`src/rtl/fsmc_txn_scheduler.sv`:
```
// Transaction scheduler on the user side of the FSMC interface: converts cs/state/rd_data into
// per-slave address, write and read-request handshakes, with a per-phase watchdog and error count.
module fsmc_txn_scheduler #(
  parameter int unsigned            DATA_WIDTH   = 16,
  parameter int unsigned            NUM_SLAVES   = 4,
  parameter int unsigned            TIMEOUT      = 64,
  parameter logic [DATA_WIDTH-1:0]  DEFAULT_DATA = 16'hDEAD
) (
  input  logic                                  clk,
  input  logic                                  reset,
  input  logic [NUM_SLAVES-1:0]                 if_cs,
  input  logic                                  if_state,
  input  logic [DATA_WIDTH-1:0]                 if_rd_data,
  output logic [DATA_WIDTH-1:0]                 bus_rd_data,
  output logic                                  bus_rd_ready,
  output logic [NUM_SLAVES-1:0]                 slv_sel,
  output logic [DATA_WIDTH-1:0]                 slv_addr,
  output logic                                  slv_wr_en,
  output logic [DATA_WIDTH-1:0]                 slv_wr_data,
  output logic                                  slv_rd_req,
  input  logic [NUM_SLAVES-1:0]                 slv_rd_valid,
  input  logic [NUM_SLAVES-1:0][DATA_WIDTH-1:0] slv_rd_data,
  output logic                                  busy,
  output logic [7:0]                            err_count
);

  localparam int unsigned CntW = $clog2(TIMEOUT + 1);

  typedef enum logic [2:0] {StIdle, StRdReq, StRdWait, StRdHold, StWrWait} state_e;

  state_e                  state_q, state_d;
  logic [NUM_SLAVES-1:0]   if_cs_q;
  logic [CntW-1:0]         cnt_q, cnt_d;
  logic [NUM_SLAVES-1:0]   sel_q;
  logic [DATA_WIDTH-1:0]   addr_q;
  logic [DATA_WIDTH-1:0]   rd_data_q;
  logic                    wr_en_q;
  logic [DATA_WIDTH-1:0]   wr_data_q;
  logic [7:0]              err_q;

  logic                    cs_rise, cs_fall, cs_onehot, start, timeout;
  logic [NUM_SLAVES-1:0]   cs_minus_one;
  logic                    valid_sel;
  logic [DATA_WIDTH-1:0]   data_sel;
  logic                    new_txn, rd_load, wr_fire, err_inc;
  logic [DATA_WIDTH-1:0]   rd_load_data;

  assign cs_rise      = (if_cs_q == '0) && (if_cs != '0);
  assign cs_fall      = (if_cs_q != '0) && (if_cs == '0);
  assign cs_minus_one = if_cs - NUM_SLAVES'(1);
  assign cs_onehot    = (if_cs != '0) && ((if_cs & cs_minus_one) == '0);
  assign timeout      = (cnt_q == CntW'(TIMEOUT));
  // Outside IDLE any new non-zero cs value (re-select or rise after a drop) starts over.
  assign start        = (state_q == StIdle) ? cs_rise : ((if_cs != '0) && (if_cs != if_cs_q));

  always_comb begin
    valid_sel = 1'b0;
    data_sel  = '0;
    for (int i = 0; i < int'(NUM_SLAVES); i++) begin
      if (sel_q[i]) begin
        valid_sel = slv_rd_valid[i];
        data_sel  = slv_rd_data[i];
      end
    end
  end

  // State register
  always_ff @(posedge clk or posedge reset) begin
    if (reset) begin
      state_q <= StIdle;
    end else begin
      state_q <= state_d;
    end
  end

  // Next-state and datapath controls
  always_comb begin
    state_d      = state_q;
    new_txn      = 1'b0;
    rd_load      = 1'b0;
    rd_load_data = data_sel;
    wr_fire      = 1'b0;
    err_inc      = 1'b0;
    if (start) begin
      err_inc = (state_q != StIdle);
      if (cs_onehot) begin
        new_txn = 1'b1;
        state_d = if_state ? StRdReq : StWrWait;
      end else begin
        err_inc = 1'b1;
        state_d = StIdle;
      end
    end else begin
      unique case (state_q)
        StIdle:   state_d = StIdle;
        StRdReq:  state_d = StRdWait;
        StRdWait: begin
          if (valid_sel) begin
            rd_load = 1'b1;
            state_d = StRdHold;
          end else if (timeout) begin
            rd_load      = 1'b1;
            rd_load_data = DEFAULT_DATA;
            err_inc      = 1'b1;
            state_d      = StRdHold;
          end
        end
        StRdHold: begin
          if (cs_fall) begin
            state_d = StIdle;
          end else if (timeout) begin
            err_inc = 1'b1;
            state_d = StIdle;
          end
        end
        StWrWait: begin
          if (cs_fall) begin
            wr_fire = 1'b1;
            state_d = StIdle;
          end else if (timeout) begin
            err_inc = 1'b1;
            state_d = StIdle;
          end
        end
        default:  state_d = StIdle;
      endcase
    end
    // Watchdog restarts on every state entry, including re-entry by re-select.
    if ((state_d != state_q) || new_txn || (state_q == StIdle)) begin
      cnt_d = '0;
    end else begin
      cnt_d = cnt_q + CntW'(1);
    end
  end

  always_ff @(posedge clk or posedge reset) begin
    if (reset) begin
      if_cs_q   <= '0;
      cnt_q     <= '0;
      sel_q     <= '0;
      addr_q    <= '0;
      rd_data_q <= '0;
      wr_en_q   <= 1'b0;
      wr_data_q <= '0;
      err_q     <= '0;
    end else begin
      if_cs_q <= if_cs;
      cnt_q   <= cnt_d;
      wr_en_q <= wr_fire;
      if (new_txn) begin
        sel_q  <= if_cs;
        addr_q <= if_rd_data;
      end else if (state_d == StIdle) begin
        sel_q <= '0;
      end
      if (rd_load) rd_data_q <= rd_load_data;
      if (wr_fire) wr_data_q <= if_rd_data;
      if (err_inc && (err_q != 8'hFF)) err_q <= err_q + 8'd1;
    end
  end

  // Outputs
  always_comb begin
    busy         = (state_q != StIdle);
    slv_rd_req   = (state_q == StRdReq);
    bus_rd_ready = (state_q == StRdHold);
    bus_rd_data  = rd_data_q;
    slv_sel      = sel_q;
    slv_addr     = addr_q;
    slv_wr_en    = wr_en_q;
    slv_wr_data  = wr_data_q;
    err_count    = err_q;
  end

endmodule
```
`config.mk`:
```
export PLATFORM = asap7
export DESIGN_NAME = fsmc_txn_scheduler
export DESIGN_NICKNAME = d
export VERILOG_FILES = /design/src/rtl/fsmc_txn_scheduler.sv
export SDC_FILE = /design/constraint.sdc
export NUM_CORES = 1
export LEC_CHECK = 0
export ABC_AREA = 1
export BUFFER_PORTS_ARGS = -buffer_cell BUFx2_ASAP7_75t_R
export CORE_UTILIZATION = 40
export CORNER = BC
export DETAILED_ROUTE_END_ITERATION = 7
export PLACE_DENSITY_LB_ADDON = 0.2
export SLEW_MARGIN = 20
export SYNTH_ARGS = -nofsm -noshare
export SYNTH_HDL_FRONTEND = slang
export SYNTH_SLANG_ARGS = --single-unit
```
`constraint.sdc`:
```
# times in ps, capacitances in fF
create_clock -name clk -period 355 [get_ports clk]
set_input_delay 53.25 -clock clk [delete_from_list [all_inputs] [get_ports clk]]
set_output_delay 53.25 -clock clk [all_outputs]
set_load 5 [all_outputs]
```
`asap7_excerpts/config.mk`:
```
# Excerpt of asap7/config.mk
# The design's config.mk overrides what is set with ?=.
export DONT_USE_CELLS          = *x1p*_ASAP7* *xp*_ASAP7*
export DONT_USE_CELLS          += SDF* ICG*
export PLACE_DENSITY ?= 0.60
export MIN_ROUTING_LAYER       ?= M2
export MIN_CLK_ROUTING_LAYER   ?= M4
export MAX_ROUTING_LAYER       ?= M7
```
`asap7_excerpts/tech.lef`:
```
# Excerpt of asap7/lef/asap7_tech_1x_201209.lef
LAYER M1
  TYPE ROUTING ;
  DIRECTION VERTICAL ;
  PITCH 0.036 ;
  WIDTH 0.018 ;
END M1
LAYER M2
  TYPE ROUTING ;
  DIRECTION HORIZONTAL ;
  WIDTH 0.018 ;
  PITCH 0.045 0.036 ;
END M2
LAYER M3
  TYPE ROUTING ;
  DIRECTION VERTICAL ;
  PITCH 0.036 ;
  WIDTH 0.018 ;
END M3
LAYER M4
  TYPE ROUTING ;
  DIRECTION HORIZONTAL ;
  PITCH 0.048 ;
  WIDTH 0.024 ;
END M4
LAYER M5
  TYPE ROUTING ;
  DIRECTION VERTICAL ;
  PITCH 0.048 ;
  WIDTH 0.024 ;
END M5
LAYER M6
  TYPE ROUTING ;
  DIRECTION HORIZONTAL ;
  PITCH 0.064 ;
  WIDTH 0.032 ;
END M6
LAYER M7
  TYPE ROUTING ;
  DIRECTION VERTICAL ;
  PITCH 0.064 ;
  WIDTH 0.032 ;
  TYPE ROUTING ;
  DIRECTION VERTICAL ;
END M7
# Excerpt of asap7/lef/asap7sc7p5t_28_R_1x_220121a.lef
SITE asap7sc7p5t
  CLASS CORE ;
  SIZE 0.054 BY 0.270 ;
END asap7sc7p5t
```
`asap7_excerpts/setRC.tcl`:
```
# Excerpt of asap7/setRC.tcl
# kohm/um and fF/um, for estimates until the routed wires are extracted.
set_layer_rc -layer M2 -resistance 4.62311E-02 -capacitance 1.84542E-01
set_layer_rc -layer M3 -resistance 3.63251E-02 -capacitance 1.53955E-01
set_layer_rc -layer M4 -resistance 2.03083E-02 -capacitance 1.89434E-01
set_layer_rc -layer M5 -resistance 1.93005E-02 -capacitance 1.71593E-01
set_layer_rc -layer M6 -resistance 1.18619E-02 -capacitance 1.76146E-01
set_layer_rc -layer M7 -resistance 1.25311E-02 -capacitance 1.47030E-01
set_wire_rc -signal -resistance 3.23151E-02 -capacitance 1.73323E-01
set_wire_rc -clock -resistance 5.13971E-02 -capacitance 1.44549E-01
```
`asap7_excerpts/cells.lib`:
```
/* Parts of the Liberty data used for synthesis and timing (excerpt, values as in the source).
   Cells: for some kinds of gate, the type with the most instances after synthesis of run 1. Some
   cells of the worst setup path after layout of run 1 are included. Delay tables are given for some
   arcs of that path, cut to the rows and columns near its slews and loads. Where several tables fit
   an arc's edges, the slowest sets its delay; tables that set no delay on this path are left out.
   All files have the units and conditions of the first. Other cells, attributes and tables are
   omitted. */
/* asap7/lib/NLDM/asap7sc7p5t_AO_RVT_FF_nldm_211120.lib.gz */
library (asap7sc7p5t_AO_RVT_FF_nldm_211120) {
  delay_model : table_lookup;
  capacitive_load_unit (1,ff);
  leakage_power_unit : "1pW";
  time_unit : "1ps";
  voltage_unit : "1V";
  nom_temperature : 0;
  nom_voltage : 0.77;
  operating_conditions (PVT_0P77V_0C) {
    process : 1;
    temperature : 0;
    voltage : 0.77;
  }
  lu_table_template (delay_template_7x7_x1) {
    variable_1 : input_net_transition;
    variable_2 : total_output_net_capacitance;
  }
  cell (AO21x1_ASAP7_75t_R) {
    area : 0.08748;
    leakage_power () {
      value : 82.0151;
    }
    pin (Y) {
      direction : output;
      function : "(A1 * A2) + (B)";
      max_capacitance : 46.08;
    }
    pin (A1) {
      direction : input;
      capacitance : 0.620008;
    }
    pin (A2) {
      direction : input;
      capacitance : 0.634173;
    }
    pin (B) {
      direction : input;
      capacitance : 0.634463;
    }
  }
  cell (AOI21x1_ASAP7_75t_R) {
    area : 0.11664;
    pin (Y) {
      direction : output;
      function : "(!A1 * !B) + (!A2 * !B)";
      max_capacitance : 23.04;
      timing () {
        related_pin : "B";
        timing_sense : negative_unate;
        timing_type : combinational;
        when : "(A1 * !A2)";
        cell_rise (delay_template_7x7_x1) {
          index_1 ("20, 40");
          index_2 ("2.88, 5.76, 11.52, 23.04");
          values ( \
            "17.8818, 25.2913, 39.8242, 68.9943", \
            "23.0963, 31.6689, 46.3363, 75.462" \
          );
        }
      }
    }
    pin (A1) {
      direction : input;
      capacitance : 1.23979;
    }
    pin (A2) {
      direction : input;
      capacitance : 1.08977;
    }
    pin (B) {
      direction : input;
      capacitance : 1.24162;
    }
  }
}
/* asap7/lib/NLDM/asap7sc7p5t_INVBUF_RVT_FF_nldm_220122.lib.gz */
library (asap7sc7p5t_INVBUF_RVT_FF_nldm_211120) {
  lu_table_template (delay_template_7x7_x1) {
    variable_1 : input_net_transition;
    variable_2 : total_output_net_capacitance;
  }
  cell (INVx1_ASAP7_75t_R) {
    area : 0.04374;
    leakage_power () {
      value : 32.6162;
    }
    pin (Y) {
      direction : output;
      function : "!A";
      max_capacitance : 46.08;
    }
    pin (A) {
      direction : input;
      capacitance : 0.683716;
    }
  }
  cell (INVx4_ASAP7_75t_R) {
    area : 0.08748;
    pin (Y) {
      direction : output;
      function : "!A";
      max_capacitance : 184.32;
      timing () {
        related_pin : "A";
        timing_sense : negative_unate;
        timing_type : combinational;
        cell_rise (delay_template_7x7_x1) {
          index_1 ("10, 20, 40, 80");
          index_2 ("2.88, 5.76");
          values ( \
            "6.37304, 8.66203", \
            "8.36715, 11.3592", \
            "11.0882, 15.041", \
            "14.8616, 20.26" \
          );
        }
      }
    }
    pin (A) {
      direction : input;
      capacitance : 2.5933;
    }
  }
}
/* asap7/lib/NLDM/asap7sc7p5t_OA_RVT_FF_nldm_211120.lib.gz */
library (asap7sc7p5t_OA_RVT_FF_nldm_211120) {
  lu_table_template (delay_template_7x7_x1) {
    variable_1 : input_net_transition;
    variable_2 : total_output_net_capacitance;
  }
  cell (OAI21x1_ASAP7_75t_R) {
    area : 0.11664;
    pin (Y) {
      direction : output;
      function : "(!A1 * !A2) + (!B)";
      max_capacitance : 46.08;
      timing () {
        related_pin : "A2";
        timing_sense : negative_unate;
        timing_type : combinational;
        cell_fall (delay_template_7x7_x1) {
          index_1 ("5, 10, 20");
          index_2 ("1.44, 2.88, 5.76, 11.52");
          values ( \
            "7.62529, 10.5357, 16.291, 27.7669", \
            "8.62288, 11.5487, 17.3292, 28.7951", \
            "10.1542, 13.3661, 19.3591, 30.8321" \
          );
        }
      }
    }
    pin (A1) {
      direction : input;
      capacitance : 1.23921;
    }
    pin (A2) {
      direction : input;
      capacitance : 1.07892;
    }
    pin (B) {
      direction : input;
      capacitance : 1.37889;
    }
  }
}
/* asap7/lib/NLDM/asap7sc7p5t_SIMPLE_RVT_FF_nldm_211120.lib.gz */
library (asap7sc7p5t_SIMPLE_RVT_FF_nldm_250407) {
  lu_table_template (delay_template_7x7) {
    variable_1 : input_net_transition;
    variable_2 : total_output_net_capacitance;
  }
  cell (AND3x1_ASAP7_75t_R) {
    area : 0.08748;
    cell_leakage_power : 64.4823;
    leakage_power () {
      value : 64.4823;
    }
    pin (Y) {
      direction : output;
      function : "(A * B * C)";
      max_capacitance : 46.08;
    }
    pin (A) {
      direction : input;
      capacitance : 0.653322;
    }
    pin (B) {
      direction : input;
      capacitance : 0.612447;
    }
    pin (C) {
      direction : input;
      capacitance : 0.645417;
    }
  }
  cell (NAND2x2_ASAP7_75t_R) {
    area : 0.1458;
    pin (Y) {
      direction : output;
      function : "(!A) + (!B)";
      max_capacitance : 92.16;
      timing () {
        related_pin : "B";
        timing_sense : negative_unate;
        timing_type : combinational;
        cell_fall (delay_template_7x7) {
          index_1 ("40, 80");
          index_2 ("11.52, 23.04");
          values ( \
            "25.558, 38.0818", \
            "32.4248, 48.6971" \
          );
        }
      }
    }
    pin (A) {
      direction : input;
      capacitance : 2.09909;
    }
    pin (B) {
      direction : input;
      capacitance : 2.22176;
    }
  }
  cell (NOR2x2_ASAP7_75t_R) {
    area : 0.1458;
    pin (Y) {
      direction : output;
      function : "(!A * !B)";
      max_capacitance : 92.16;
      timing () {
        related_pin : "A";
        timing_sense : negative_unate;
        timing_type : combinational;
        cell_fall (delay_template_7x7) {
          index_1 ("40, 80");
          index_2 ("2.88, 5.76, 11.52, 23.04");
          values ( \
            "16.8085, 21.8272, 29.9906, 43.7167", \
            "21.8517, 28.4557, 39.1611, 55.9979" \
          );
        }
      }
    }
    pin (A) {
      direction : input;
      capacitance : 2.10831;
    }
    pin (B) {
      direction : input;
      capacitance : 2.22658;
    }
  }
  cell (XOR2x1_ASAP7_75t_R) {
    area : 0.17496;
    pin (Y) {
      direction : output;
      function : "(A * !B) + (!A * B)";
      max_capacitance : 46.08;
      timing () {
        related_pin : "A";
        timing_sense : positive_unate;
        timing_type : combinational;
        when : "!B";
        cell_fall (delay_template_7x7) {
          index_1 ("10, 20, 40");
          index_2 ("0.72, 1.44");
          values ( \
            "17.2522, 18.6806", \
            "19.4802, 20.9008", \
            "22.9489, 24.433" \
          );
        }
      }
    }
    pin (A) {
      direction : input;
      capacitance : 1.70045;
    }
    pin (B) {
      direction : input;
      capacitance : 1.69692;
    }
  }
}
/* asap7/lib/NLDM/asap7sc7p5t_SEQ_RVT_FF_nldm_220123.lib */
library (asap7sc7p5t_SEQ_RVT_FF_nldm_220123) {
  lu_table_template (delay_template_7x7) {
    variable_1 : input_net_transition;
    variable_2 : total_output_net_capacitance;
  }
  cell (DFFASRHQNx1_ASAP7_75t_R) {
    area : 0.37908;
    leakage_power () {
      value : 190.671;
    }
    pin (QN) {
      direction : output;
      function : "IQN";
      max_capacitance : 46.08;
      timing () {
        related_pin : "CLK";
        timing_sense : non_unate;
        timing_type : rising_edge;
        cell_fall (delay_template_7x7) {
          index_1 ("10, 20, 40");
          index_2 ("2.88, 5.76, 11.52, 23.04");
          values ( \
            "48.2945, 57.9249, 73.4601, 101.169", \
            "51.0991, 60.73, 76.2625, 103.966", \
            "55.2367, 64.8754, 80.4174, 108.155" \
          );
        }
      }
    }
    pin (CLK) {
      direction : input;
      capacitance : 0.503152;
    }
    pin (D) {
      direction : input;
      capacitance : 0.623429;
    }
    pin (RESETN) {
      direction : input;
      capacitance : 0.802909;
    }
    pin (SETN) {
      direction : input;
      capacitance : 1.16446;
    }
    ff (IQN,IQNN) {
      clear : "!SETN";
      clocked_on : "CLK";
      next_state : "!D";
      preset : "!RESETN";
    }
  }
}
```
* Cells and area after synthesis of run 1, for the excerpt's cell types
Instances and area:
- INVx1 | count 86, area 3.762 um^2
- DFFASRHQNx1 | count 75, area 28.431 um^2
- AO21x1 | count 40, area 3.499 um^2
- AND3x1 | count 34, area 2.974 um^2
- OAI21x1 | count 13, area 1.516 um^2
- AOI21x1 | count 8, area 0.933 um^2
- NAND2x2 | count 5, area 0.729 um^2
- NOR2x2 | count 3, area 0.437 um^2
- XOR2x1 | count 1, area 0.175 um^2
- INVx4 | count 1, area 0.087 um^2
- other types (21) | count 195, area 22.337 um^2
- total | count 461, area 64.881 um^2

* Worst setup path after layout of run 1, arc by arc
With extracted wires. A load is pins plus wire; the timer also models wire resistance, so a delay can differ from the table's value at that load.
Start of the path: path kind register to register, launch clock arrival 47.3 ps
Arc by arc:
- DFFASRHQNx1 | timing arc CLK -> QN, transitions rise -> fall, wire delay to the input 0.0 ps, input slew 17.7 ps, load capacitance 7.50 fF, arc delay 64.5 ps
- NAND2x2 | timing arc A -> Y, transitions fall -> rise, wire delay to the input 0.4 ps, input slew 50.7 ps, load capacitance 3.54 fF, arc delay 22.6 ps
- NOR2x2 | timing arc B -> Y, transitions rise -> fall, wire delay to the input 0.3 ps, input slew 25.0 ps, load capacitance 5.51 fF, arc delay 16.2 ps
- INVx4 | timing arc A -> Y, transitions fall -> rise, wire delay to the input 0.5 ps, input slew 22.1 ps, load capacitance 5.47 fF, arc delay 11.3 ps
- OAI21x1 | timing arc A2 -> Y, transitions rise -> fall, wire delay to the input 0.2 ps, input slew 14.1 ps, load capacitance 3.36 fF, arc delay 13.2 ps
- AOI21x1 | timing arc B -> Y, transitions fall -> rise, wire delay to the input 0.2 ps, input slew 21.9 ps, load capacitance 6.54 fF, arc delay 27.6 ps
- NAND2x2 | timing arc B -> Y, transitions rise -> fall, wire delay to the input 0.5 ps, input slew 44.8 ps, load capacitance 17.52 fF, arc delay 30.2 ps
- NOR2x2 | timing arc B -> Y, transitions fall -> rise, wire delay to the input 1.0 ps, input slew 54.3 ps, load capacitance 11.16 fF, arc delay 32.1 ps
- NOR2x2 | timing arc A -> Y, transitions rise -> fall, wire delay to the input 1.5 ps, input slew 47.2 ps, load capacitance 9.10 fF, arc delay 27.7 ps
- XOR2x1 | timing arc A -> Y, transitions fall -> fall, wire delay to the input 1.0 ps, input slew 36.0 ps, load capacitance 0.77 fF, arc delay 22.4 ps
At the end point: arrival 320.9 ps, data required time 397.4 ps, path slack 76.5 ps

==> results.rst, run 1 <==
.. list-table::
   :header-rows: 1

   * - Metric
     - Value
   * - Result of the run
     - complete, no violations
   * - Largest clock skew in the final design
     - 2.89 ps
   * - Max Buffers Root-to-Sink
     - 2
   * - Post-Syn Instances
     - 461
   * - Worst setup path end
     - err_count[0]$_DFFE_PP0P_
   * - Starting Density
     - 41.2%
   * - Final setup violation count
     - 0
   * - Signal arrival time at the worst endpoint
     - 321 ps
   * - CTS tree
     - done
   * - Filler instances
     - 896
   * - Placed instance count
     - 771
   * - Post-route DRC
     - 0
   * - Sequential area share after synthesis
     - 43.8%
   * - Largest area contributor in the netlist
     - DFFASRHQNx1_ASAP7_75t_R
   * - Count of standard-cell rows
     - 46
   * - Total of buffers placed on input and output ports
     - 154
   * - Total routed wirelength
     - 1560 µm
   * - Number of global-route vias before repair
     - 4833
   * - CP most frequent cell
     - NOR2x2_ASAP7_75t_R
   * - Critical Path End Type
     - flip-flop
   * - Final period utilization
     - 78.4%
   * - Pin count of the biggest net entering global routing
     - 44
   * - Number of iterations in the first detailed-routing pass
     - 4
   * - Post-synthesis cell type count
     - 31
   * - Post-CTS setup buffer count
     - 0
   * - Worst-path fanout max
     - 19
   * - Global-route wire length before repair
     - 2410 µm
   * - Critical path depth in cells
     - 9
   * - Total half-perimeter wirelength after legalization and detailed placement
     - 1200 µm
   * - Peak clock frequency supported by timing
     - between 3 and 4 GHz
   * - Leakage power summed over all cells
     - 41.9 nW
   * - CTS root buffer
     - BUFx4_ASAP7_75t_R
   * - Antenna cells
     - 0
   * - Synth area leaders
     - DFFASRHQNx1_ASAP7_75t_R 44%, INVx1_ASAP7_75t_R 5.8%, AO21x1_ASAP7_75t_R 5.4%, AOI22x1_ASAP7_75t_R 5.2%, AND3x1_ASAP7_75t_R 4.6%
   * - Setup TNS
     - 0 ps
   * - Hold violation count in the final report
     - 0
   * - Global placer's final weighted congestion
     - 0.552
   * - Die boundary height
     - around 15 µm
   * - Origin of the worst setup path
     - state_q[0]$_DFF_PP0_
   * - Setup WS post-layout
     - 76.5 ps
   * - Global route total overflow
     - 0
   * - DRC violation total after the first TritonRoute iteration
     - 94
   * - Skew-Pair Late Insertion Delay
     - 48 ps
   * - Core area
     - 158 µm²
   * - Max VDD drop
     - 3.88 mV
   * - Origin of the critical flop-to-flop path
     - state_q[0]$_DFF_PP0_
   * - Nets
     - 781
   * - Area growth from synthesis to layout
     - 28.1%
   * - RSZ-0062 raised after global routing
     - false
   * - Rel. slew slack
     - 55.0%
   * - Fraction of layout instances using a drive strength above 1
     - 33.4%
   * - Final Non-Filler Cells
     - about 800
   * - Most common cell after layout, fill and taps aside
     - BUFx2_ASAP7_75t_R
   * - Clock tree sinks
     - 75
   * - Clk slew on worst S/H paths
     - about 18 ps
   * - Netlist Area Pre-Place
     - 64.9 µm²
   * - Critical Path RT
     - 397 ps
   * - Max Transition Viols Final
     - 0
   * - Crit path cell chain
     - NAND2x2, NOR2x2, INVx4, OAI21x1, AOI21x1, NAND2x2, NOR2x2, NOR2x2, XOR2x1
   * - Largest stage delay, worst path
     - 64 ps
   * - Detailed-route via count
     - roughly 5.1k
   * - CTS H-tree lvls
     - 3
   * - Largest delay contributor family on the critical path
     - simple AND/OR/NAND/NOR gates
   * - Number of top-level pins
     - 155
   * - Most frequent cells in the layout
     - 154 x BUFx2_ASAP7_75t_R, 85 x INVx1_ASAP7_75t_R, 75 x DFFASRHQNx1_ASAP7_75t_R, 75 x TIEHIx1_ASAP7_75t_R, 40 x AO21x1_ASAP7_75t_R
   * - Syn avg cell area
     - 0.141 µm²
   * - WS Path Type
     - reg -> reg
   * - Combined buffer and inverter count along the critical path
     - 1
   * - Type of the worst min-delay path
     - in -> reg
   * - Via density per instance
     - 6.49
   * - Die width
     - 14.7 µm
   * - Hold bufs inserted after CTS
     - 0
   * - Wire length per cell
     - 1.98 µm
   * - Area of the die
     - 217 µm²
   * - Synth Warn #
     - 1
   * - Kind of launch point of the worst setup path
     - flip-flop
   * - Cell depth of the worst flop-to-flop path
     - 9
   * - Total Routing Usage GR
     - 8.93%
   * - Slowest cell on crit path
     - DFFASRHQNx1_ASAP7_75t_R
   * - PD cells
     - 18700 nW/µm²
   * - Number of maximum-capacitance constraint violations
     - 0
   * - Proportion of netlist area held by the largest area contributor
     - 43.8%
   * - Worst-margin pin slew
     - roughly 140 ps
   * - Place WS
     - 77.8 ps
   * - Cts bufs inserted
     - 9
   * - Post-CTS sizing
     - 0
   * - Flip-flop and latch count after synthesis
     - 75
   * - Post-route ant nets
     - 0
   * - Reg2reg end
     - err_count[0]$_DFFE_PP0P_
   * - Reg-to-reg slack, setup
     - 77 ps
   * - Min cycle time layout
     - 278 ps
-- cells by family (layout without fill, tap and decap cells) --
group | Yosys count | after routing | share of synthesized area (%)
AOI/OAI and AO/OA | 128 | 128 | 23.0
other | 1 | 75 | 0.0674
DFF | 75 | 75 | 43.8
and+or+nand+nor | 129 | 129 | 19.8
buffers and inverters | 108 | 267 | 8.38
xor gates and xnor gates | 20 | 20 | 4.97
-- layer usage --
metal | wire length [µm] | vias up | global-route usage [%]
M7 | 0 | - | 0
M6 | 0 | 0 | 0
M5 | 102 | 2 | 3.88
M4 | 174 | 103 | 3.22
M3 | 707 | 352 | 17.0
M2 | 571 | 2740 | 19.9
M1 | - | 1906 | -
-- registers in the layout, summed over array words and instances, names as in the netlist --
signal       flops
state_q          3
cnt_q            7
slv_wr_en        1
slv_addr        16
slv_wr_data     16
err_count        8
bus_rd_data     16
slv_sel          4
if_cs_q          4
-- cells in the mapped netlist --
master                    n
INVx2_ASAP7_75t_R         1
AOI21x1_ASAP7_75t_R       8
NOR2x2_ASAP7_75t_R        3
OR5x1_ASAP7_75t_R         1
AO221x1_ASAP7_75t_R      16
OA211x2_ASAP7_75t_R       1
OAI21x1_ASAP7_75t_R      13
DFFASRHQNx1_ASAP7_75t_R  75
TIEHIx1_ASAP7_75t_R       1
AO21x1_ASAP7_75t_R       40
NOR3x1_ASAP7_75t_R       11
AOI22x1_ASAP7_75t_R      23
NAND3x1_ASAP7_75t_R       3
AO31x2_ASAP7_75t_R        1
OR3x1_ASAP7_75t_R         1
BUFx2_ASAP7_75t_R        19
NAND2x2_ASAP7_75t_R       5
NOR2x1_ASAP7_75t_R       32
XNOR2x2_ASAP7_75t_R       5
AND2x2_ASAP7_75t_R        4
OA21x2_ASAP7_75t_R       16
XOR2x1_ASAP7_75t_R        1
XOR2x2_ASAP7_75t_R       14
OR4x1_ASAP7_75t_R         1
AND3x1_ASAP7_75t_R       34
AO22x1_ASAP7_75t_R       10
OR2x2_ASAP7_75t_R         1
INVx1_ASAP7_75t_R        86
NAND2x1_ASAP7_75t_R      33
BUFx6f_ASAP7_75t_R        1
INVx4_ASAP7_75t_R         1
-- area by class of cell --
type | instances | area [µm²] | share of cell area (%)
tap | 92 | 2.68 | 3.23
inverter | 88 | 3.92 | 4.72
clock buffer | 10 | 1.15 | 1.39
timing repair buffer | 164 | 12.2 | 14.7
sequential | 75 | 28.4 | 34.2
clock inverter | 5 | 0.452 | 0.544
multi-input combinational | 277 | 31.0 | 37.3
tie | 75 | 3.28 | 3.95
-- power by group --
group	internal, mW	total (mW)	switching (mW)
Combinational	0.330	0.894	0.564
Sequential	0.402	0.451	0.0491
Clock	0.0889	0.207	0.118
-- worst min path at each step --
| stage | start | endpoint | slack (ps) | depth (start not counted) |
|---|---|---|---|---|
| 4_1_cts | if_cs[3] | if_cs_q[3]$_DFF_PP0_ | 8 | 1 |
| 6_report | if_cs[3] | if_cs_q[3]$_DFF_PP0_ | 10 | 1 |
| 3_3_place_gp | bus_rd_data[15]$_DFFE_PP0P_ | bus_rd_data[15]$_DFFE_PP0P_ | 39 | 1 |
| 2_1_floorplan | bus_rd_data[0]$_DFFE_PP0P_ | bus_rd_data[0]$_DFFE_PP0P_ | 38 | 1 |
| 3_5_place_dp | bus_rd_data[11]$_DFFE_PP0P_ | bus_rd_data[11]$_DFFE_PP0P_ | 39 | 1 |
| 5_1_grt | if_cs[3] | if_cs_q[3]$_DFF_PP0_ | 6 | 1 |
-- worst reg2reg max path, stage delays in order (launching register included) --
cell,delay (ps)
DFFASRHQNx1_ASAP7_75t_R,64
NAND2x2_ASAP7_75t_R,23
NOR2x2_ASAP7_75t_R,16
INVx4_ASAP7_75t_R,12
OAI21x1_ASAP7_75t_R,13
AOI21x1_ASAP7_75t_R,28
NAND2x2_ASAP7_75t_R,31
NOR2x2_ASAP7_75t_R,33
NOR2x2_ASAP7_75t_R,29
XOR2x1_ASAP7_75t_R,23
-- through the flow --
stage | instance area [µm²] | utilization (%) | power (mW) | hold WS [ps]
floorplan | 68.1 | - | 1.16 | 38.3
detailed placement | 81.5 | 51.7 | 1.36 | 39.5
global placement | 81.5 | 51.7 | 1.35 | 39.3
finish | 83.1 | 52.7 | 1.55 | 10.4
global route | 83.1 | 52.7 | 1.61 | 6.06
CTS | 83.1 | 52.7 | 1.56 | 8.23
Power figures use the tool's default switching activity.
==> run 2, diff against run 1 <==
- ABC_AREA: 1 -> 0
- clock period: 355 -> 260 ps (I/O delays scaled with it)
==> run 2 against run 1 <==
  * Combinational power rose by 38%
  * Wire length fell by 7.6%
  * Power rose by 43%
==> results.rst, run 2 <==
.. list-table::
   :header-rows: 1

   * - Metric
     - Value
   * - Result of the run
     - complete, no violations (unchanged)
   * - Xor-xnor portion of the synthesized cell area
     - 3.52% (was 4.97%)
   * - Worst-path fanout max
     - 20 (was 19)
   * - Total Routing Usage GR
     - 8.68% (was 8.93%)
   * - Combinational family with the most area after synthesis
     - compound AO/OA/AOI/OAI gates (unchanged)
   * - Most used standard cell by instance count after synthesis
     - DFFASRHQNx1_ASAP7_75t_R (was INVx1_ASAP7_75t_R)
   * - Most frequent cells in the layout
     - 158 x BUFx2_ASAP7_75t_R, 75 x DFFASRHQNx1_ASAP7_75t_R, 75 x TIEHIx1_ASAP7_75t_R, 68 x INVx1_ASAP7_75t_R, 36 x OA21x2_ASAP7_75t_R (was 154 x BUFx2_ASAP7_75t_R, 85 x INVx1_ASAP7_75t_R, 75 x DFFASRHQNx1_ASAP7_75t_R, 75 x TIEHIx1_ASAP7_75t_R, 40 x AO21x1_ASAP7_75t_R)
   * - Number of iterations in the first detailed-routing pass
     - 4 (unchanged)
   * - Largest area contributor in the netlist
     - DFFASRHQNx1_ASAP7_75t_R (unchanged)
   * - Critical Path End Type
     - flip-flop (unchanged)
   * - Starting Density
     - 40.6% (was 41.2%)
   * - Global route total overflow
     - 0 (unchanged)
   * - Placed instance area
     - 76.7 µm² (was 81.5 µm²)
   * - Max Transition Viols Final
     - 0 (unchanged)
   * - Total half-perimeter wirelength after legalization and detailed placement
     - 1110 µm (was 1200 µm)
   * - Setup TNS
     - 0 ps (unchanged)
   * - Top post-synthesis cells by count
     - 75 x DFFASRHQNx1_ASAP7_75t_R, 70 x INVx1_ASAP7_75t_R, 36 x OA21x2_ASAP7_75t_R, 27 x OR3x1_ASAP7_75t_R, 23 x OR2x2_ASAP7_75t_R (was 86 x INVx1_ASAP7_75t_R, 75 x DFFASRHQNx1_ASAP7_75t_R, 40 x AO21x1_ASAP7_75t_R, 34 x AND3x1_ASAP7_75t_R, 33 x NAND2x1_ASAP7_75t_R)
   * - Number of global-route vias before repair
     - 4603 (was 4833)
   * - Total of buffers placed on input and output ports
     - 154 (unchanged)
   * - Die width
     - 14.3 µm (was 14.7 µm)
   * - Final setup violation count
     - 0 (unchanged)
   * - Busiest layer in global routing
     - M2 (unchanged)
   * - PD cells
     - 28200 nW/µm² (was 18700 nW/µm²)
   * - Largest clock skew in the final design
     - 3.60 ps (was 2.89 ps)
   * - Leakage power summed over all cells
     - 40.8 nW (was 41.9 nW)
   * - Place WS
     - 16.0 ps (was 77.8 ps)
   * - Kind of launch point of the worst setup path
     - flip-flop (unchanged)
   * - Basic-gate share of the synthesized area counting and, or, nand and nor cells
     - 15.5% (was 19.8%)
   * - Pin count of the biggest net entering global routing
     - 34 (was 44)
   * - Number of maximum-capacitance constraint violations
     - 0 (unchanged)
   * - Overall power after layout
     - 2.22 mW (was 1.55 mW)
   * - Peak clock frequency supported by timing
     - 4.07 GHz (was 3.59 GHz)
   * - Rel. slew slack
     - 66.0% (was 55.0%)
   * - Final period utilization
     - 94.4% (was 78.4%)
   * - Cts bufs inserted
     - 9 (unchanged)
   * - Fraction of M3 tracks used by global routing
     - 15.7% (was 17.0%)
   * - Nets
     - 736 (was 781)
   * - Post-route DRC
     - 0 (unchanged)
   * - WS Path Type
     - reg -> reg (unchanged)
   * - CTS H-tree lvls
     - 3 (unchanged)
   * - Die boundary height
     - 14.3 µm (was 14.7 µm)
   * - Max Buffers Root-to-Sink
     - 2 (unchanged)
   * - Skew-Pair Late Insertion Delay
     - 48 ps (about the same)
   * - DR WL M3
     - 655 µm (was 707 µm)
   * - Post-CTS setup buffer count
     - 0 (unchanged)
   * - Netlist Area Pre-Place
     - 60.4 µm² (was 64.9 µm²)
   * - Adder-Cell Fraction of Synth Area
     - 0.217% (was 0%)
   * - Signal arrival time at the worst endpoint
     - 279 ps (was 321 ps)
   * - Synth Warn #
     - 1 (unchanged)
   * - Max VDD drop
     - 4.83 mV (was 3.88 mV)
   * - Share of the synthesized area in compound gates (AO/OA/AOI/OAI)
     - 24.7% (was 23.0%)
   * - Total routed wirelength
     - 1440 µm (was 1560 µm)
   * - RSZ-0062 raised after global routing
     - false (unchanged)
   * - Filler instances
     - 855 (was 896)
   * - CTS tree
     - done (unchanged)
   * - Synth area leaders
     - DFFASRHQNx1_ASAP7_75t_R 47%, OA21x2_ASAP7_75t_R 6.1%, INVx1_ASAP7_75t_R 5.1%, AO221x1_ASAP7_75t_R 4.1%, OR3x1_ASAP7_75t_R 3.9% (was DFFASRHQNx1_ASAP7_75t_R 44%, INVx1_ASAP7_75t_R 5.8%, AO21x1_ASAP7_75t_R 5.4%, AOI22x1_ASAP7_75t_R 5.2%, AND3x1_ASAP7_75t_R 4.6%)
   * - Area of the die
     - 204 µm² (was 217 µm²)
   * - Clock tree sinks
     - 75 (unchanged)
   * - Via density per instance
     - 6.63 (was 6.49)
   * - Area growth from synthesis to layout
     - 30.2% (was 28.1%)
   * - Hold violation count in the final report
     - 0 (unchanged)
   * - Clk slew on worst S/H paths
     - 19 ps (was 18 ps)
   * - Proportion of netlist area held by the largest area contributor
     - 47.1% (was 43.8%)
   * - Most common cell after layout, fill and taps aside
     - BUFx2_ASAP7_75t_R (unchanged)
   * - Setup WS post-layout
     - 14.4 ps (was 76.5 ps)
   * - Number of top-level pins
     - 155 (unchanged)
   * - CTS root buffer
     - BUFx4_ASAP7_75t_R (unchanged)
   * - Post-synthesis cell type count
     - 37 (was 31)
   * - Worst-margin pin slew
     - 109 ps (was 144 ps)
   * - Core area
     - 149 µm² (was 158 µm²)
   * - Global placer's final weighted congestion
     - 0.575 (was 0.552)
   * - Min cycle time layout
     - 246 ps (was 278 ps)
   * - Worst hold slack across all endpoints
     - 3.50 ps (was 10.4 ps)
   * - Detailed-route via count
     - 4898 (was 5103)
   * - Post-route ant nets
     - 0 (unchanged)
   * - Detailed-routing wirelength on M2
     - 552 µm (was 571 µm)
   * - M2 usage
     - 20.1% (was 19.9%)
   * - DRC violation total after the first TritonRoute iteration
     - 156 (was 94)
   * - Leading register cell type out of synthesis
     - DFFASRHQNx1_ASAP7_75t_R (unchanged)
   * - Detailed-routed wire length on M4
     - 132 µm (was 174 µm)
   * - Global-route wire length before repair
     - 2290 µm (was 2410 µm)
   * - Flip-flop and latch count after synthesis
     - 75 (unchanged)
   * - Share of flip-flops with an asynchronous set or reset
     - 100% (unchanged)
   * - M4 Use GR
     - 2.54% (was 3.22%)
   * - Count of standard-cell rows
     - 45 (was 46)
   * - Post-Syn Instances
     - 411 (was 461)
   * - Wire length per cell
     - 1.95 µm (was 1.98 µm)
   * - Type of the worst min-delay path
     - in -> async (was in -> reg)
   * - Syn avg cell area
     - 0.147 µm² (was 0.141 µm²)
   * - Fraction of layout instances using a drive strength above 1
     - 44.7% (was 33.4%)
   * - Critical Path RT
     - 294 ps (was 397 ps)
   * - Sequential area share after synthesis
     - 47.1% (was 43.8%)
   * - Antenna cells
     - 0 (unchanged)
   * - Final instance area
     - 78.7 µm² (was 83.1 µm²)
run 2: cell count changes in the layout (fill, tap and decap cells not counted), moves of 12 or more:
| cell | previous run | this run |
|---|---|---|
| INVx1_ASAP7_75t_R | 85 | 68 |
| NOR2x1_ASAP7_75t_R | 32 | 5 |
| AND3x1_ASAP7_75t_R | 34 | 5 |
| AO21x1_ASAP7_75t_R | 40 | 14 |
| OR3x1_ASAP7_75t_R | 1 | 27 |
| AOI22x1_ASAP7_75t_R | 23 | 11 |
| OA21x2_ASAP7_75t_R | 16 | 36 |
| NAND2x1_ASAP7_75t_R | 33 | 9 |
| OR2x2_ASAP7_75t_R | 1 | 23 |
| OA211x2_ASAP7_75t_R | 1 | 18 |
run 2: power breakdown:
| part | internal [mW] | leakage, nW | switching, mW |
|---|---|---|---|
| clock | 0.121 | 1.26 | 0.165 |
| sequential | 0.597 | 8.55 | 0.0982 |
| combinational | 0.538 | 31.0 | 0.696 |
| total | 1.26 | 40.8 | 0.959 |
run 2: logic make-up after synthesis:
| family | after synthesis |
|---|---|
| fa+ha+maj | 1 |
| simple gates | 96 |
| xor+xnor | 13 |
| other cells | 1 |
| flops | 75 |
| compound gates | 128 |
| buf+inv | 97 |
run 2: worst max-delay path, cell delays in order, from the launching register on:
cell and delay (ps):
DFFASRHQNx1_ASAP7_75t_R 60, NAND3x2_ASAP7_75t_R 28, OAI21x1_ASAP7_75t_R 12, AO21x2_ASAP7_75t_R 29
OR2x2_ASAP7_75t_R 20, INVx1_ASAP7_75t_R 42, OA21x2_ASAP7_75t_R 29
run 2: per-stage QoR:
stage | std cells | util [%]
after floorplan | 485 | -
after global placement | 720 | 51.5
after detailed placement | 720 | 51.5
after CTS | 739 | 52.8
after global routing | 739 | 52.8
final | 739 | 52.8
run 2: worst paths after layout:
path                                       startpoint                     endpoint  slack, ps  depth (start not counted)
setup / recovery                 state_q[2]$_DFF_PP0_      slv_addr[2]$_DFFE_PP0P_         14                          6
hold / removal                                  reset   bus_rd_data[2]$_DFFE_PP0P_          3                          2
setup reg to reg                 state_q[2]$_DFF_PP0_      slv_addr[2]$_DFFE_PP0P_         14                          6
hold reg to reg            bus_rd_data[7]$_DFFE_PP0P_   bus_rd_data[7]$_DFFE_PP0P_         38                          1
max in group asynchronous                       reset           cnt_q[0]$_DFF_PP0_        185                          3
min in group clk                      slv_rd_data[62]  bus_rd_data[14]$_DFFE_PP0P_          5                          3
run 2: layout make-up:
| class | count | area (µm²) | area share (%) |
|---|---|---|---|
| Clock buffer | 10 | 1.15 | 1.46 |
| Clock inverter | 5 | 0.452 | 0.575 |
| Inverter | 72 | 3.21 | 4.08 |
| Multi-Input combinational cell | 238 | 26.5 | 33.7 |
| Sequential cell | 75 | 28.4 | 36.1 |
| Tap cell | 90 | 2.62 | 3.34 |
| Tie cell | 75 | 3.28 | 4.17 |
| Timing Repair Buffer | 174 | 13.0 | 16.5 |
run 2: per-layer routing:
layer  share of wire [%]  vias up
M1                     -     1809
M2                    38     2624
M3                    46      362
M4                   9.2      103
M5                   6.7        0
M6                     0        0
M7                     0        -
run 2: repair_timing:
item                                    in CTS  in global routing
resized for setup                            0                  1
hold buffers                                 4                  0
endpoints found under the setup margin       0                  1
endpoints found under the hold margin        4                  0
==> run 3, diff against run 2 <==
- BUFFER_PORTS_ARGS: -buffer_cell BUFx2_ASAP7_75t_R -> not set
- CTS_CLUSTER_SIZE: not set -> 28
- DONT_BUFFER_PORTS: not set -> 1
==> run 3 against run 2 <==
  * Clock-buffer cell count up 2
  * Power down 5.2%
  * Die area unchanged
  * Sequential cell count unchanged
  * Sequential power down 1%
  * Via count down 9.5%
  * Non-clock buffer count down 111
  * Wire length down 4.0%
  * Clock skew down 0.099 ps
  * Critical path depth up 1
  * Largest power group unchanged
==> results.rst, run 3 (synthesis results as in run 2) <==
.. list-table::
   :header-rows: 1

   * - Metric
     - Value
   * - Area of the die
     - 204 µm² (unchanged)
   * - CTS H-tree lvls
     - 3 (unchanged)
   * - Max Buffers Root-to-Sink
     - 2 (unchanged)
   * - Number of top-level pins
     - 155 (unchanged)
   * - CTS root buffer
     - BUFx4_ASAP7_75t_R (unchanged)
   * - Clk slew on worst S/H paths
     - 20 ps (was 19 ps)
   * - Starting Density
     - 40.6% (unchanged)
   * - Worst-margin pin slew
     - 125 ps (was 109 ps)
   * - Filler instances
     - 778 (was 855)
   * - Most frequent cells in the layout
     - 75 x DFFASRHQNx1_ASAP7_75t_R, 75 x TIEHIx1_ASAP7_75t_R, 69 x INVx1_ASAP7_75t_R, 43 x BUFx2_ASAP7_75t_R, 36 x OA21x2_ASAP7_75t_R (was 158 x BUFx2_ASAP7_75t_R, 75 x DFFASRHQNx1_ASAP7_75t_R, 75 x TIEHIx1_ASAP7_75t_R, 68 x INVx1_ASAP7_75t_R, 36 x OA21x2_ASAP7_75t_R)
   * - Cell depth of the worst flop-to-flop path
     - 7 (was 6)
   * - Detailed-route via count
     - 4433 (was 4898)
   * - Final period utilization
     - 94.4% (about the same)
   * - Max Transition Viols Final
     - 0 (unchanged)
   * - Global placer's final weighted congestion
     - 0.541 (was 0.575)
   * - Cts bufs inserted
     - 9 (unchanged)
   * - Number of maximum-capacitance constraint violations
     - 0 (unchanged)
   * - Post-CTS setup buffer count
     - 0 (unchanged)
   * - Total of buffers placed on input and output ports
     - 0 (was 154)
   * - Via density per instance
     - 7.05 (was 6.63)
   * - Pin count of the biggest net entering global routing
     - 39 (was 34)
   * - Signal arrival time at the worst endpoint
     - 279 ps (about the same)
   * - Total half-perimeter wirelength after legalization and detailed placement
     - 1020 µm (was 1110 µm)
   * - Post-route ant nets
     - 0 (unchanged)
   * - Critical Path End Type
     - flip-flop (unchanged)
   * - WS Path Type
     - reg -> reg (unchanged)
   * - Max VDD drop
     - 5.44 mV (was 4.83 mV)
   * - Total routed wirelength
     - 1380 µm (was 1440 µm)
   * - Final instance area
     - 71.0 µm² (was 78.7 µm²)
   * - Hold violation count in the final report
     - 0 (unchanged)
   * - PD cells
     - 29600 nW/µm² (was 28200 nW/µm²)
   * - Type of the worst min-delay path
     - in -> async (unchanged)
   * - Peak clock frequency supported by timing
     - 4.07 GHz (about the same)
   * - Number of iterations in the first detailed-routing pass
     - 6 (was 4)
   * - Post-route DRC
     - 0 (unchanged)
   * - Critical Path RT
     - 293 ps (was 294 ps)
   * - Kind of launch point of the worst setup path
     - flip-flop (unchanged)
   * - Die width
     - 14.3 µm (unchanged)
   * - Largest clock skew in the final design
     - 3.51 ps (was 3.60 ps)
   * - DRC violation total after the first TritonRoute iteration
     - 117 (was 156)
   * - Leakage power summed over all cells
     - 35.8 nW (was 40.8 nW)
   * - Min cycle time layout
     - 245 ps (was 246 ps)
   * - Core area
     - 149 µm² (unchanged)
   * - Number of global-route vias before repair
     - 4083 (was 4603)
   * - Rel. slew slack
     - 61.1% (was 66.0%)
   * - RSZ-0062 raised after global routing
     - false (unchanged)
   * - Worst-path fanout max
     - 8 (was 20)
   * - CTS tree
     - done (unchanged)
   * - Post-CTS sizing
     - 0 (unchanged)
   * - Die boundary height
     - 14.3 µm (unchanged)
   * - Global route total overflow
     - 0 (unchanged)
   * - Skew-Pair Late Insertion Delay
     - 48 ps (about the same)
   * - Count of standard-cell rows
     - 45 (unchanged)
   * - Result of the run
     - complete, no violations (unchanged)
   * - Antenna cells
     - 0 (unchanged)
   * - Wire length per cell
     - 2.19 µm (was 1.95 µm)
   * - Hold bufs inserted after CTS
     - 21 (was 4)
   * - Nets
     - 625 (was 736)
   * - Placed instance area
     - 65.9 µm² (was 76.7 µm²)
   * - Total Routing Usage GR
     - 8.29% (was 8.68%)
   * - Final setup violation count
     - 0 (unchanged)
   * - Setup TNS
     - 0 ps (unchanged)
   * - Overall power after layout
     - 2.10 mW (was 2.22 mW)
   * - Area growth from synthesis to layout
     - 17.5% (was 30.2%)
   * - Fraction of layout instances using a drive strength above 1
     - 33.2% (was 44.7%)
   * - Global-route wire length before repair
     - 2160 µm (was 2290 µm)
   * - Clock tree sinks
     - 75 (unchanged)
run 3: cell count changes in the layout (fill, tap and decap cells not counted), sizes merged:
cell,previous run,this run
BUF,184,75
INV,77,76
run 3: per-stage QoR:
| step | hold WS, ps | util, % | setup slack [ps] | instances |
|---|---|---|---|---|
| floorplan | 29.0 | - | 37.6 | 485 |
| finish | 3.47 | 47.7 | 14.5 | 629 |
| detailed placement | 29.5 | 44.2 | 19.3 | 570 |
| global placement | 29.5 | 44.2 | 24.4 | 570 |
| global route | 0.0397 | 47.7 | 8.40 | 629 |
| CTS | 0.153 | 46.6 | 16.4 | 607 |
run 3: final timing paths:
kind / startpoint / endpoint / slack (ps)
max in group asynchronous: reset / slv_addr[7]$_DFFE_PP0P_ / 184
min in group clk: if_rd_data[14] / slv_wr_data[14]$_DFFE_PP0P_ / 4
min: reset / slv_addr[6]$_DFFE_PP0P_ / 3
max: state_q[1]$_DFF_PP0_ / cnt_q[4]$_DFF_PP0_ / 15
max reg2reg: state_q[1]$_DFF_PP0_ / cnt_q[4]$_DFF_PP0_ / 15
min reg2reg: bus_rd_data[5]$_DFFE_PP0P_ / bus_rd_data[5]$_DFFE_PP0P_ / 38
run 3: cell type report:
| class | count | area, µm² | share of cell area, % |
|---|---|---|---|
| flip-flops and latches | 75 | 28.4 | 40.1 |
| inverters | 72 | 3.19 | 4.50 |
| clock buffers | 12 | 1.62 | 2.28 |
| tie cells | 75 | 3.28 | 4.62 |
| clock inverters | 4 | 0.350 | 0.493 |
| well taps | 90 | 2.62 | 3.70 |
| multi-input cells | 238 | 26.5 | 37.4 |
| repair buffers | 63 | 4.94 | 6.96 |
run 3: where the power goes:
group | switching (mW) | internal [mW] | total, mW
Combinational | 0.664 | 0.417 | 1.08
Sequential | 0.0891 | 0.597 | 0.686
Clock | 0.165 | 0.169 | 0.334
Total | 0.918 | 1.18 | 2.10
run 3: layer usage:
layer	global-route usage [%]	up-vias	wire, µm
M7	0	-	0
M6	0	0	0
M5	4.62	0	107
M4	3.35	106	145
M3	15.3	319	638
M2	17.7	2418	489
M1	-	1590	-
run 3: worst max-delay path, cell delays in order (launching register included):
cell	delay [ps]
DFFASRHQNx1_ASAP7_75t_R	67
NAND3x2_ASAP7_75t_R	28
OAI21x1_ASAP7_75t_R	12
AO21x2_ASAP7_75t_R	29
OR3x1_ASAP7_75t_R	26
OAI21x1_ASAP7_75t_R	9
XNOR2x1_ASAP7_75t_R	24
AND5x1_ASAP7_75t_R	33
